### src/rtl/dsky_serial_rx.sv
// dsky_serial_rx: 8N1 UART receiver + frame parser feeding the five DSKY/AXI 15-bit input words.
// Latency: register write and upd_valid pulse one cycle after the final byte's stop-bit mid-sample.
// Backpressure: none; the line is free-running, rejected bytes/frames are dropped and counted.
// Option: define DSKY_RX_CHECKSUM_EN for 5-byte frames with trailing csum; default is 4-byte frames.
module dsky_serial_rx #(
  parameter int CLK_HZ       = 50_000_000,
  parameter int BAUD         = 115200,
  parameter int TIMEOUT_BITS = 20
) (
  input  logic        clock,
  input  logic        reset_n,
  input  logic        rx,
  output logic [14:0] DSKY_VERB_data,
  output logic [14:0] DSKY_NOUN_data,
  output logic [14:0] AXI_MISSION_TIME_data,
  output logic [14:0] AXI_APOGEE_data,
  output logic [14:0] AXI_PERIGEE_data,
  output logic        upd_valid,
  output logic [2:0]  upd_sel,
  output logic [7:0]  err_count
);

  localparam int CPB  = CLK_HZ / BAUD;
  localparam int HALF = CPB / 2;
  localparam int TMO  = TIMEOUT_BITS * CPB;
  localparam int CW   = $clog2(CPB + 1);
  localparam int TW   = $clog2(TMO + 1);
`ifdef DSKY_RX_CHECKSUM_EN
  localparam int HW   = 8;  // hi[7] takes part in the checksum
`else
  localparam int HW   = 7;  // hi[7] is ignored entirely
`endif

  typedef enum logic [1:0] {B_IDLE, B_START, B_DATA, B_STOP} bstate_t;
  typedef enum logic [2:0] {
    P_HUNT, P_ID, P_HI, P_LO
`ifdef DSKY_RX_CHECKSUM_EN
    , P_CSUM
`endif
  } pstate_t;

  logic          rx_s1_q, rx_s1_d, rx_s2_q, rx_s2_d, rx_prev_q, rx_prev_d;
  bstate_t       bstate_q, bstate_d;
  logic [CW-1:0] cnt_q, cnt_d;
  logic [2:0]    bit_q, bit_d;
  logic [7:0]    shift_q, shift_d;
  logic          byte_valid, frame_err;

  pstate_t       pstate_q, pstate_d;
  logic [2:0]    id_q, id_d;
  logic [HW-1:0] hi_q, hi_d;
`ifdef DSKY_RX_CHECKSUM_EN
  logic [7:0]    lo_q, lo_d;
`endif
  logic [TW-1:0] tmo_q, tmo_d;
  logic [14:0]   regs_q [5];
  logic [14:0]   regs_d [5];
  logic          upd_valid_q, upd_valid_d;
  logic [2:0]    upd_sel_q, upd_sel_d;
  logic [7:0]    err_q, err_d;
  logic          err_evt, commit;
  logic [14:0]   commit_word;

  // Two-flop synchronizer plus one history flop for falling-edge detection.
  always_comb begin
    rx_s1_d   = rx;
    rx_s2_d   = rx_s1_q;
    rx_prev_d = rx_s2_q;
  end

  // Bit engine: start qualification at half bit, then 8 data bits and stop at full-bit spacing.
  // The edge-detect delay offsets the sync delay, so samples land near bit centres.
  always_comb begin
    bstate_d   = bstate_q;
    cnt_d      = cnt_q;
    bit_d      = bit_q;
    shift_d    = shift_q;
    byte_valid = 1'b0;
    frame_err  = 1'b0;
    case (bstate_q)
      B_IDLE: begin
        if (rx_prev_q && !rx_s2_q) begin
          bstate_d = B_START;
          cnt_d    = '0;
        end
      end
      B_START: begin
        if (cnt_q == CW'(HALF - 1)) begin
          cnt_d    = '0;
          bit_d    = '0;
          bstate_d = rx_s2_q ? B_IDLE : B_DATA;
        end else begin
          cnt_d = cnt_q + 1'b1;
        end
      end
      B_DATA: begin
        if (cnt_q == CW'(CPB - 1)) begin
          cnt_d   = '0;
          shift_d = {rx_s2_q, shift_q[7:1]};
          if (bit_q == 3'd7) bstate_d = B_STOP;
          else               bit_d    = bit_q + 3'd1;
        end else begin
          cnt_d = cnt_q + 1'b1;
        end
      end
      B_STOP: begin
        if (cnt_q == CW'(CPB - 1)) begin
          cnt_d      = '0;
          bstate_d   = B_IDLE;
          byte_valid = rx_s2_q;
          frame_err  = !rx_s2_q;
        end else begin
          cnt_d = cnt_q + 1'b1;
        end
      end
      default: bstate_d = B_IDLE;
    endcase
  end

  // Frame parser: header hunt, field capture, inter-byte timeout, commit and error counting.
  always_comb begin
    pstate_d    = pstate_q;
    id_d        = id_q;
    hi_d        = hi_q;
`ifdef DSKY_RX_CHECKSUM_EN
    lo_d        = lo_q;
`endif
    regs_d      = regs_q;
    upd_valid_d = 1'b0;
    upd_sel_d   = upd_sel_q;
    err_d       = err_q;
    err_evt     = 1'b0;
    commit      = 1'b0;
    commit_word = '0;
    tmo_d       = (pstate_q == P_HUNT || byte_valid) ? '0 : tmo_q + 1'b1;

    if (frame_err) begin
      err_evt  = 1'b1;
      pstate_d = P_HUNT;
    end else if (byte_valid) begin
      case (pstate_q)
        P_HUNT: if (shift_q == 8'hA5) pstate_d = P_ID;
        P_ID: begin
          if (shift_q > 8'd4) begin
            err_evt  = 1'b1;
            pstate_d = P_HUNT;
          end else begin
            id_d     = shift_q[2:0];
            pstate_d = P_HI;
          end
        end
        P_HI: begin
          hi_d     = shift_q[HW-1:0];
          pstate_d = P_LO;
        end
`ifdef DSKY_RX_CHECKSUM_EN
        P_LO: begin
          lo_d     = shift_q;
          pstate_d = P_CSUM;
        end
        P_CSUM: begin
          pstate_d = P_HUNT;
          if (shift_q == ({5'b0, id_q} ^ hi_q ^ lo_q)) begin
            commit      = 1'b1;
            commit_word = {hi_q[6:0], lo_q};
          end else begin
            err_evt = 1'b1;
          end
        end
`else
        P_LO: begin
          pstate_d    = P_HUNT;
          commit      = 1'b1;
          commit_word = {hi_q, shift_q};
        end
`endif
        default: pstate_d = P_HUNT;
      endcase
    end else if (pstate_q != P_HUNT && tmo_q == TW'(TMO - 1)) begin
      err_evt  = 1'b1;
      pstate_d = P_HUNT;
    end

    if (commit) begin
      regs_d[id_q] = commit_word;
      upd_valid_d  = 1'b1;
      upd_sel_d    = id_q;
    end
    if (err_evt && err_q != 8'hFF) err_d = err_q + 8'd1;
  end

  // State registers; reset aborts any partial byte or frame.
  always_ff @(posedge clock or negedge reset_n) begin
    if (!reset_n) begin
      rx_s1_q     <= 1'b1;
      rx_s2_q     <= 1'b1;
      rx_prev_q   <= 1'b1;
      bstate_q    <= B_IDLE;
      cnt_q       <= '0;
      bit_q       <= '0;
      shift_q     <= '0;
      pstate_q    <= P_HUNT;
      id_q        <= '0;
      hi_q        <= '0;
`ifdef DSKY_RX_CHECKSUM_EN
      lo_q        <= '0;
`endif
      tmo_q       <= '0;
      for (int i = 0; i < 5; i++) regs_q[i] <= '0;
      upd_valid_q <= 1'b0;
      upd_sel_q   <= '0;
      err_q       <= '0;
    end else begin
      rx_s1_q     <= rx_s1_d;
      rx_s2_q     <= rx_s2_d;
      rx_prev_q   <= rx_prev_d;
      bstate_q    <= bstate_d;
      cnt_q       <= cnt_d;
      bit_q       <= bit_d;
      shift_q     <= shift_d;
      pstate_q    <= pstate_d;
      id_q        <= id_d;
      hi_q        <= hi_d;
`ifdef DSKY_RX_CHECKSUM_EN
      lo_q        <= lo_d;
`endif
      tmo_q       <= tmo_d;
      regs_q      <= regs_d;
      upd_valid_q <= upd_valid_d;
      upd_sel_q   <= upd_sel_d;
      err_q       <= err_d;
    end
  end

  assign DSKY_VERB_data        = regs_q[0];
  assign DSKY_NOUN_data        = regs_q[1];
  assign AXI_MISSION_TIME_data = regs_q[2];
  assign AXI_APOGEE_data       = regs_q[3];
  assign AXI_PERIGEE_data      = regs_q[4];
  assign upd_valid             = upd_valid_q;
  assign upd_sel               = upd_sel_q;
  assign err_count             = err_q;

endmodule

### config.mk
export PLATFORM = ihp-sg13g2
export DESIGN_NAME = dsky_serial_rx
export DESIGN_NICKNAME = d
export VERILOG_FILES = /design/src/rtl/dsky_serial_rx.sv
export SDC_FILE = /design/constraint.sdc
export NUM_CORES = 1
export LEC_CHECK = 0
export ABC_AREA = 1
export ABC_CLOCK_PERIOD_IN_PS = 1200
export BUFFER_PORTS_ARGS = -buffer_cell sg13g2_buf_2
export CORE_AREA = 20 20 172 175
export CTS_CLUSTER_SIZE = 4
export DETAILED_ROUTE_END_ITERATION = 8
export DIE_AREA = 0 0 192 195
export HOLD_SLACK_MARGIN = 0.12
export PLACE_DENSITY = 0.74
export SYNTH_ARGS = -nofsm -noshare
export SYNTH_HDL_FRONTEND = slang
export SYNTH_SLANG_ARGS = --single-unit
### constraint.sdc
create_clock -name clock -period 1.2 [get_ports clock]
set_input_delay 0.24 -clock clock [delete_from_list [all_inputs] [get_ports clock]]
set_output_delay 0.24 -clock clock [all_outputs]
set_load 0.01 [all_outputs]
==> flow_summary_export.csv, run 1 <==
group,metric,value,unit
cells_and_area,drive_above_1_share,0.3641,
pwr,vdd_drop_max,0.009129,V
pwr,p_seq_frac,0.504,
cells_and_area,design_area,15360,µm²
status,violations,"max-fanout violations, negative setup slack",
cells_and_area,seqCellArea,6779,µm²
place,gp_congestion,0.4737,
hold_path,hp-class,"flop to flop",
pwr,internal_power,0.01065,W
pwr,combPwrFrac,0.053,
place,hpwl,16730,µm
setup_path,worstSetupPathType,"flop to flop",
timing,slew_violations,0,
synthesis,ys_seq_area_frac,0.6112,
floorplanning,fp.dieW,192,µm
detailed_routing,routed_wl,25350,µm
floorplanning,start_util,0.4823,
cells_and_area,num-fill-cells,995,
global_route,antenna_found_initial,0,
cells_and_area,antenna_cells,0,
cells_and_area,area_growth,38.83,%
global_route,track_usage,0.08607,
job,cap_violations,0,
detailed_routing,metal2Wirelength,14170,µm
global_route,grt_pass1_wl,37440,µm
pwr,power_leakage,618.6,nW
timing,finalWorstSetupSlack,-0.1511,ns
setup_path,worst_setup_path_end_kind,"flop",
global_route,grt_pass1_vias,5449,
synthesis,syn_area_per_cell,16.76,µm²
pwr,p_sw,0.002153,W
detailed_routing,vias,5453,
clock_tree,numClockSinks,138,
setup_path,cp_data_arrival_time,1.59,ns
synthesis,ys_seq_elements,138,
clock_tree,clkLatencyLatePin,0.37,ns
setup_path,cp_data_required_time,1.44,ns
synthesis,synth_cell_types,29,
floorplanning,ios,90,
pwr,power_frac_clock,0.442,
place,port_buffers,89,
global_route,grt_start_max_net_pins,17,
place,place_inst,834,
floorplanning,tapCellCount,0,
timing,max_freq,0.7402,GHz
detailed_routing,first_pass_iters,4,
timing,drv_fanout,1,
floorplanning,rows,40,
setup_path,cp_max_fo,8,
synthesis,synth_area,11060,µm²
synthesis,ys.flop_type,"dfrbpq_1",
pwr,switching_share,0.1681,
detailed_routing,route.detailed.drc,0,
timing,period_needed,1.351,ns
detailed_routing,wl_metal4,1443,µm
timing,max_slew_margin,0.8947,
clock_tree,cts_buffers,49,
timing,setup_viol,89,
detailed_routing,viasPerCell,5.927,
synthesis,yosysWarnings,1,
clock_tree,cts_root_buf,"buf_8",
pwr,power_density,833.8,nW/µm²
timing,skew,0.007391,ns
status,status,"complete, but fails checks",
detailed_routing,top_layer,"Metal4",
synthesis,synth_fp_nets,663,
floorplanning,die_h,195,µm
clock_tree,cts_max_path_buffers,3,
timing,grt_setup_unrepaired,"true",
cells_and_area,instances_no_fill,920,
pwr,design_power_total,0.01280,W
timing,fin_crit_sh,1.126,
floorplanning,core-area,22930,µm²
detailed_routing,avgRoutedWirePerCell,27.55,µm
setup_path,critPathLaunchType,"flop",
timing,hold_viol,0,
detailed_routing,metal3_length,9731,µm
detailed_routing,drt_iter0_markers,348,
clock_tree,clkSlewWorstSetupHoldPaths,0.02,ns
floorplanning,die-area,37440,µm²
global_route,grt_overflow,0,
timing,tightest_slew,0.2641,ns
synthesis,synth_cells,660,
clock_tree,cts_max_level,5,
detailed_routing,drt.antenna.violating_nets,0,
cells_and_area,multiInputGateArea,3779,µm²
cells_and_area,finalNetCount,915,
place,post_dp_cell_area,12780,µm²
clock_tree,cts_tree,"done",
==> critical path, cell delays in order (launching register included) <==
cell and delay, ns:
dfrbpq_2 0.18, inv_4 0.03, nand2_2 0.04, nor2_2 0.05, nand3_1 0.13, nor3_2 0.10, nand3_1 0.10, buf_4 0.10
buf_1 0.09, nor2_2 0.10, buf_4 0.14, nand4_1 0.11, nand2_1 0.07
==> logic make-up (layout without fill, tap and decap cells) <==
family                    Yosys count  after routing  share of synthesized area
muxes                               2              2                   0.003281
AOI/OAI and AO/OA                  95             95                    0.07841
and+or+nand+nor                   281            281                     0.2093
DFF                               138            138                     0.6112
buffers and inverters             134            394                    0.08465
xor gates and xnor gates           10             10                    0.01312
==> repair_timing <==
item	CTS	global route
endpoints found under the hold margin	1	1
endpoints found under the setup margin	94	133
pin swaps	7	24
hold buffers	1	1
setup buffers	8	20
gates cloned	0	0
gates resized for setup	54	71
==> synthesized netlist by cell type (7+ instances only) <==
| cell | number | share of area |
|---|---|---|
| inv_1 | 96 | 0.047 |
| xnor2_1 | 7 | 0.0092 |
| nand4_1 | 23 | 0.023 |
| nor2b_1 | 7 | 0.0057 |
| buf_4 | 13 | 0.017 |
| dfrbpq_1 | 138 | 0.61 |
| o21ai_1 | 44 | 0.036 |
| buf_1 | 19 | 0.012 |
| nor2_1 | 84 | 0.055 |
| nand3_1 | 21 | 0.017 |
| nand2_1 | 104 | 0.068 |
| a21oi_1 | 49 | 0.040 |
| nor3_1 | 20 | 0.016 |
==> placed cells by master (no fill, tap or decap), types with 10 or more instances in the layout <==
cell type | Yosys | final
nor2_1 | 84 | 31
buf_2 | 2 | 117
nand4_1 | 23 | 23
nand2_2 | 4 | 21
dfrbpq_2 | 0 | 10
dfrbpq_1 | 138 | 128
a21oi_2 | 0 | 18
buf_1 | 19 | 79
nor2_2 | 2 | 55
buf_8 | 2 | 55
nand3_1 | 21 | 21
buf_16 | 0 | 24
nand2_1 | 104 | 87
a21oi_1 | 49 | 31
o21ai_1 | 44 | 44
inv_1 | 96 | 98
nor3_1 | 20 | 17
==> path summary, 6_finish.rpt <==
path	start	end	slack (ns)	cells after the start
max	cnt_q[3]	AXI_PERIGEE_data[3]	-0.15	12
min	rx_s1_q	rx_prev_d	0.19	0
max reg2reg	cnt_q[3]	AXI_PERIGEE_data[3]	-0.15	12
min reg2reg	rx_s1_q	rx_prev_d	0.19	0
max in group asynchronous	reset_n	DSKY_NOUN_data[1]	0.13	5
min in group asynchronous	reset_n	id_q[0]	0.50	2
==> registers in the layout, summed over array words and instances (netlist names), 2 cells and up <==
register	flops
AXI_APOGEE_data	15
bstate_q	2
DSKY_VERB_data	15
shift_q	8
bit_q	3
upd_sel	3
DSKY_NOUN_data	15
AXI_PERIGEE_data	15
id_q	3
tmo_q	14
pstate_q	2
err_count	8
hi_q	7
cnt_q	9
AXI_MISSION_TIME_data	15
==> metrics by stage <==
stage / util / setup TNS, ns / hold WS (ns) / setup WS [ns]
6_report: 0.6695 / -8.674 / 0.1927 / -0.1511
5_1_grt: 0.6695 / -13.81 / 0.1968 / -0.2162
4_1_cts: 0.6461 / -4.625 / 0.1311 / -0.09739
3_5_place_dp: 0.5574 / -4.308 / 0.1845 / -0.1027
3_3_place_gp: 0.5571 / -2.598 / 0.1844 / -0.05577
2_1_floorplan: - / -3.140 / 0.1836 / -0.06161
==> layout make-up <==
class	instances	share of cell area
timing repair buffer	237	0.1745
inverter	98	0.03639
multi-input combinational	388	0.2461
sequential	138	0.4415
clock buffer	49	0.09796
clock inverter	10	0.003545
==> power by group through the flow <==
stage | Combinational (W) | Clock, W | Sequential, W
6_report | 0.000684 | 0.00566 | 0.00646
5_1_grt | 0.000752 | 0.00592 | 0.00646
4_1_cts | 0.000586 | 0.00566 | 0.00646
3_5_place_dp | 0.000555 | 0 | 0.00650
3_3_place_gp | 0.000529 | 0 | 0.00650
2_1_floorplan | 0.000298 | 0 | 0.00652
==> metal layers <==
layer	up-vias	global-route usage
Metal5	-	0
Metal4	0	0.005632
Metal3	187	0.1197
Metal2	2536	0.2314
Metal1	2730	-
Note: power is estimated with default switching activity, not from simulation.
==> inputs of run 2 (changes only) <==
--- a/config.mk
+++ b/config.mk
@@ -5,14 +5,14 @@
 export SDC_FILE = /design/constraint.sdc
 export NUM_CORES = 1
 export LEC_CHECK = 0
-export ABC_AREA = 1
 export ABC_CLOCK_PERIOD_IN_PS = 1200
 export BUFFER_PORTS_ARGS = -buffer_cell sg13g2_buf_2
-export CORE_AREA = 20 20 172 175
+export CORE_AREA = 20 20 169 172
 export CTS_CLUSTER_SIZE = 4
 export DETAILED_ROUTE_END_ITERATION = 8
-export DIE_AREA = 0 0 192 195
+export DIE_AREA = 0 0 189 192
 export HOLD_SLACK_MARGIN = 0.12
+export MAX_ROUTING_LAYER = Metal4
 export PLACE_DENSITY = 0.74
 export SYNTH_ARGS = -nofsm -noshare
 export SYNTH_HDL_FRONTEND = slang
==> run 2 against run 1 <==
  * The flow still finishes with violations (max-fanout violations, negative setup slack)
  * Routed wire length shrank 22%
  * Count of clock-buffer cells in the layout is the same
  * Largest cell class unchanged
  * Fmax grew 1.4%
  * Critical path type unchanged
  * First-iteration DRC count shrank 35%
  * Register-to-register slack gained 0.02 ns
  * Combinational power shrank 33%
  * Critical endpoint is now DSKY_NOUN_data[6]
==> flow_summary_export.csv, run 2 <==
group,metric,value,unit
cells_and_area,multiInputGateArea,3551,µm²
detailed_routing,viasPerCell,5.874,
synthesis,ys_seq_area_frac,0.6356,
status,violations,"max-fanout violations, negative setup slack",
detailed_routing,drt.antenna.violating_nets,0,
place,gp_congestion,0.6623,
setup_path,worstSetupPathType,"flop to flop",
detailed_routing,routed_wl,19810,µm
detailed_routing,wl_metal4,288,µm
timing,finalWorstSetupSlack,-0.1321,ns
pwr,vdd_drop_max,0.01368,V
setup_path,cp_slowest_cell,"dfrbpq_1",
clock_tree,cts_max_path_buffers,3,
timing,period_needed,1.332,ns
setup_path,path_cells,"nand3b_1 -> nor2_2 -> nand4_1 -> nor3_2 -> buf_1 -> nand3b_1 -> buf_4 -> mux2_1",
floorplanning,ios,90,
floorplanning,fp.dieW,189,µm
place,post_dp_cell_area,12130,µm²
synthesis,synth.area.top_cells,"dfrbpq_1, mux2_1, nor2_1, xor2_1, nand3_1",
global_route,grt_overflow,0,
cells_and_area,area_growth,31.97,%
setup_path,crit_cells,8,
cells_and_area,num-fill-cells,968,
job,cap_violations,0,
synthesis,ys.flop_type,"dfrbpq_1",
status,status,"complete, but fails checks",
clock_tree,cts_root_buf,"buf_8",
cells_and_area,design_area,14040,µm²
synthesis,yosys-top-cells-count,"dfrbpq_1, mux2_1, nor2_1",
timing,hold_viol,0,
detailed_routing,first_pass_iters,4,
detailed_routing,vias,4059,
clock_tree,numClockSinks,138,
setup_path,cp_max_fo,8,
global_route,metal4_usage,0,
setup_path,r2r_cells,8,
setup_path,crit_family,"simple AND/OR/NAND/NOR gates",
timing,drv_fanout,1,
global_route,gr-usage-metal2,0.1959,
setup_path,worstPathBufferInverterCount,2,
synthesis,synth_area,10640,µm²
cells_and_area,finalNetCount,686,
timing,slew_violations,0,
floorplanning,rows,39,
detailed_routing,avgRoutedWirePerCell,28.67,µm
global_route,track_usage,0.1029,
setup_path,critPathLaunchType,"flop",
setup_path,worst_setup_path_end_kind,"flop",
timing,grt_setup_unrepaired,"true",
global_route,grt_pass1_wl,30750,µm
floorplanning,die-area,36290,µm²
clock_tree,cts_buffers,49,
floorplanning,tapCellCount,0,
synthesis,ys_seq_elements,138,
global_route,grt_pass1_vias,4393,
synthesis,syn_area_per_cell,23.90,µm²
cells_and_area,final_common_cell,"dfrbpq_1",
global_route,grt_busiest_layer,"Metal2",
cells_and_area,drive_above_1_share,0.2822,
synthesis,yosysMostFrequentCell,"dfrbpq_1",
synthesis,yosysWarnings,1,
cells_and_area,seqCellArea,6762,µm²
detailed_routing,route.detailed.drc,0,
global_route,gr-usage-metal3,0.1104,
setup_path,cp_common_cell,"nand3b_1",
hold_path,hp-class,"input port to async pin",
pwr,power_leakage,620.9,nW
global_route,grt_start_max_net_pins,17,
setup_path,cp_data_arrival_time,1.59,ns
detailed_routing,metal2Wirelength,11220,µm
place,hpwl,14130,µm
clock_tree,cts_max_level,5,
timing,fin_crit_sh,1.110,
timing,setup_viol,85,
synthesis,synth_top_area_cell,"dfrbpq_1",
synthesis,synth_top_area_share,0.6356,
cells_and_area,antenna_cells,0,
detailed_routing,metal3_length,8300,µm
pwr,power_density,886.9,nW/µm²
setup_path,cp_data_required_time,1.46,ns
detailed_routing,drt_iter0_markers,226,
global_route,antenna_found_initial,0,
synthesis,synth_fp_nets,448,
timing,max_freq,0.7507,GHz
timing,worst_hold_slack,0.1479,ns
timing,max_slew_margin,0.8974,
floorplanning,die_h,192,µm
clock_tree,clkSlewWorstSetupHoldPaths,0.02,ns
floorplanning,start_util,0.4849,
setup_path,cpPeakStageDelay,0.19,ns
cells_and_area,mostFrequentLayoutCells,"dfrbpq_1, buf_2, mux2_1, buf_1, buf_8",
timing,skew,0.02253,ns
clock_tree,clkLatencyLatePin,0.38,ns
floorplanning,core-area,21940,µm²
synthesis,synth_cell_types,29,
synthesis,synth_cells,445,
place,port_buffers,89,
timing,tightest_slew,0.2572,ns
clock_tree,cts_tree,"done",
run 2: cell count changes after synthesis, moves of 11 or more:
cell     delta
nor2_1     -53
nand2_1    -86
o21ai_1    -34
inv_1      -88
nand4_1    -16
nor3_1     -18
a21oi_1    -36
xor2_1     +11
mux2_1     +96
run 2: where the power goes:
part / switching [W] / internal (W) / total [W]
combinational: 0.000241 / 0.000214 / 0.000455
sequential: 0.0000261 / 0.00633 / 0.00635
clock: 0.00167 / 0.00397 / 0.00564
run 2: final cells by class:
type | instances | share of cell area
multi-input combinational | 268 | 0.2530
timing repair buffer | 218 | 0.1511
clock buffer | 49 | 0.1072
clock inverter | 10 | 0.003878
sequential | 138 | 0.4818
inverter | 8 | 0.003102
run 2: logic make-up (layout without fill, tap and decap cells):
kind of cell | Yosys count | in the layout | synth area share
AO/OA/AOI/OAI | 26 | 26 | 0.02303
AND/OR/NAND/NOR | 121 | 121 | 0.1051
multiplexers | 98 | 98 | 0.1672
XOR/XNOR | 23 | 23 | 0.03139
buffers and inverters | 39 | 285 | 0.03770
flip-flops | 138 | 138 | 0.6356
run 2: timing repair:
action                     4_1_cts  5_1_grt
setup buffers                   12        6
resized for setup               27       13
pin swaps                       22       15
hold endpoints to repair         1        0
setup endpoints to repair      102      123
hold buffers                     1        0
run 2: layer usage:
layer / vias to the layer above / part of all wire
Metal5: - / 0
Metal4: 0 / 0.015
Metal3: 47 / 0.42
Metal2: 1872 / 0.57
Metal1: 2140 / -
run 2: stage by stage:
stage	utilization	total power, W	setup WS, ns	instances	setup TNS, ns
2_1_floorplan	-	0.006662	-0.1124	445	-5.593
6_report	0.6399	0.01245	-0.1321	691	-5.044
4_1_cts	0.6362	0.01243	-0.1057	688	-4.895
3_5_place_dp	0.5530	0.006796	-0.1398	621	-5.820
3_3_place_gp	0.5527	0.006779	-0.06755	620	-3.248
5_1_grt	0.6399	0.01277	-0.2089	691	-13.58
run 2: worst paths after layout:
path / start / endpoint / slack, ns
worst max-delay path: cnt_q[8] / DSKY_NOUN_data[6] / -0.13
worst min-delay path: reset_n / err_count[6] / 0.15
worst max register to register: cnt_q[8] / DSKY_NOUN_data[6] / -0.13
worst min register to register: rx_s1_q / rx_prev_d / 0.20
max in group asynchronous: reset_n / DSKY_VERB_data[3] / 0.53
min in group clock: rx_s1_q / rx_prev_d / 0.20
==> inputs of run 3 (changes only) <==
--- a/config.mk
+++ b/config.mk
@@ -8,6 +8,7 @@
 export ABC_CLOCK_PERIOD_IN_PS = 1200
 export BUFFER_PORTS_ARGS = -buffer_cell sg13g2_buf_2
 export CORE_AREA = 20 20 169 172
+export CTS_BUF_LIST = sg13g2_buf_16
 export CTS_CLUSTER_SIZE = 4
 export DETAILED_ROUTE_END_ITERATION = 8
 export DIE_AREA = 0 0 189 192
==> run 3 against run 2 <==
  * The run still ends with max-fanout violations, negative setup slack unresolved
  * Register-to-register slack barely moved
  * Combinational power rose by 4%
  * Final area rose by 5.8%
  * Setup slack improved by 0.0068 ns
  * Via count rose by 2.2%
  * Count of clock-buffer cells in the layout did not move
  * Non-clock buffer count rose by 2
  * Final cell count rose by 0.29%
  * Sequential share of layout area fell by 2.7 points
  * Sequential power barely moved
  * Clock skew fell by 0.0089 ns
  * Largest cell class unchanged
  * Largest power group is now the clock network
==> flow_summary_export.csv, run 3 (same netlist as run 2, synthesis figures left out) <==
group,metric,value,unit
hold_path,hold_path_startpoint,"rx_s1_q",
clock_tree,cts_buffers,49,
detailed_routing,avgRoutedWirePerCell,30.03,µm
setup_path,r2r_cells,8,
cells_and_area,finalNetCount,688,
cells_and_area,mostFrequentLayoutCells,"dfrbpq_1, buf_2, mux2_1, buf_1, buf_16",
detailed_routing,drt_iter0_markers,226,
timing,period_needed,1.325,ns
timing,max_slew_margin,0.8977,
setup_path,timing.rr.start,"cnt_q[2]",
clock_tree,numClockSinks,138,
cells_and_area,instances_no_fill,693,
place,hpwl,14130,µm
detailed_routing,routed_wl,20810,µm
setup_path,worst_setup_path_end_kind,"flop",
clock_tree,clkSlewWorstSetupHoldPaths,0.02,ns
setup_path,crit_cells,8,
timing,setup_viol,102,
global_route,grt_start_max_net_pins,17,
timing,finalWorstSetupSlack,-0.1252,ns
detailed_routing,viasPerCell,5.987,
pwr,power_leakage,600.9,nW
clock_tree,cts_max_level,5,
setup_path,cp_data_required_time,1.35,ns
detailed_routing,drt.antenna.violating_nets,0,
clock_tree,cts_tree,"done",
hold_path,min_delay_path_depth,0,
setup_path,worstPathBufferInverterCount,2,
cells_and_area,antenna_cells,0,
floorplanning,tapCellCount,0,
setup_path,critPathLaunchType,"flop",
cells_and_area,num-fill-cells,878,
cells_and_area,design_area,14860,µm²
timing,worst_hold_slack,0.1918,ns
global_route,track_usage,0.1084,
place,place_inst,621,
floorplanning,die_h,192,µm
timing,grt_setup_unrepaired,"true",
place,port_buffers,89,
detailed_routing,vias,4149,
timing,tightest_slew,0.2565,ns
clock_tree,clkLatencyLatePin,0.29,ns
floorplanning,ios,90,
pwr,power_density,992.1,nW/µm²
global_route,antenna_found_initial,0,
floorplanning,core-area,21940,µm²
setup_path,cp_data_arrival_time,1.48,ns
timing,slew_violations,0,
clock_tree,cts_root_buf,"buf_16",
floorplanning,start_util,0.4849,
detailed_routing,first_pass_iters,4,
setup_path,path_cells,"nand2b_1 -> nor2_2 -> nand4_1 -> nor3_2 -> buf_1 -> nand3b_1 -> buf_4 -> mux2_1",
floorplanning,die-area,36290,µm²
global_route,grt_overflow,0,
detailed_routing,route.detailed.drc,0,
pwr,vdd_drop_max,0.01621,V
place,post_dp_cell_area,12130,µm²
setup_path,startpoint,"cnt_q[2]",
hold_path,hp-class,"flop to flop",
place,gp_congestion,0.6623,
setup_path,cp_slowest_cell,"dfrbpq_1",
timing,max_freq,0.7546,GHz
global_route,grt_pass1_wl,32180,µm
cells_and_area,drive_above_1_share,0.3016,
floorplanning,rows,39,
setup_path,worstSetupPathType,"flop to flop",
clock_tree,cts_max_path_buffers,3,
floorplanning,fp.dieW,189,µm
timing,fin_crit_sh,1.104,
setup_path,cp_max_fo,8,
global_route,grt_pass1_vias,4447,
setup_path,cpPeakStageDelay,0.17,ns
place,preCtsSetupSlack,-0.1398,ns
status,violations,"max-fanout violations, negative setup slack",
job,cap_violations,0,
cells_and_area,area_growth,39.68,%
pwr,design_power_total,0.01474,W
status,status,"complete, but fails checks",
timing,hold_viol,0,
cells_and_area,final_common_cell,"dfrbpq_1",
setup_path,crit_family,"simple AND/OR/NAND/NOR gates",
timing,drv_fanout,1,
timing,skew,0.01368,ns
==> run 3: cell types whose count changed in the layout (fill, tap and decap cells not counted), moves of 7 or more <==
cell	before	now
buf_8	43	13
buf_1	89	82
buf_2	107	116
buf_16	19	53
==> run 3: final timing paths <==
check	to	slack, ns
hold / removal	rx_prev_d	0.19
setup / recovery	DSKY_NOUN_data[6]	-0.13
setup reg to reg	DSKY_NOUN_data[6]	-0.13
hold reg to reg	rx_prev_d	0.19
max in group asynchronous	AXI_APOGEE_data[10]	0.43
min in group asynchronous	err_count[6]	0.24
==> run 3: metrics by stage <==
stage / utilization / setup TNS, ns
finish: 0.6773 / -7.883
global route: 0.6773 / -20.36
CTS: 0.6699 / -5.760
detailed placement: 0.5530 / -5.820
global placement: 0.5527 / -3.248
floorplan: - / -5.593
==> run 3: worst reg2reg max path, delay by kind of cell, from the launching register on <==
kind	cells	stage delay, ns
muxes	1	0.16
and+or+nand+nor	5	0.62
DFF	1	0.17
buffers and inverters	2	0.25
==> run 3: timing repair <==
| action | CTS | global route |
|---|---|---|
| pin swaps | 12 | 22 |
| setup buffers | 8 | 8 |
| resized for setup | 23 | 35 |
| endpoints found under the hold margin | 1 | 0 |
| endpoints found under the setup margin | 108 | 131 |
| hold buffers | 1 | 0 |
==> run 3: power breakdown <==
group | switching, W | internal (W) | total (W)
Combinational | 0.000260 | 0.000210 | 0.000471
Sequential | 0.0000272 | 0.00633 | 0.00636
Clock | 0.00198 | 0.00593 | 0.00791
==> run 3: area by class of cell <==
class / count / area (µm²) / share of cell area
Clock buffer: 49 / 2223 / 0.1496
Clock inverter: 10 / 54.43 / 0.003664
Inverter: 8 / 45.36 / 0.003053
Multi-Input combinational cell: 268 / 3563 / 0.2399
Sequential cell: 138 / 6760 / 0.4551
Timing Repair Buffer: 220 / 2210 / 0.1488
==> run 3: layer usage <==
layer,GRT usage,wire length [µm],vias up
Metal1,-,-,2136
Metal2,0.2072,11680,1940
Metal3,0.1147,8682,73
Metal4,0.001123,442,0
Metal5,-,0,-
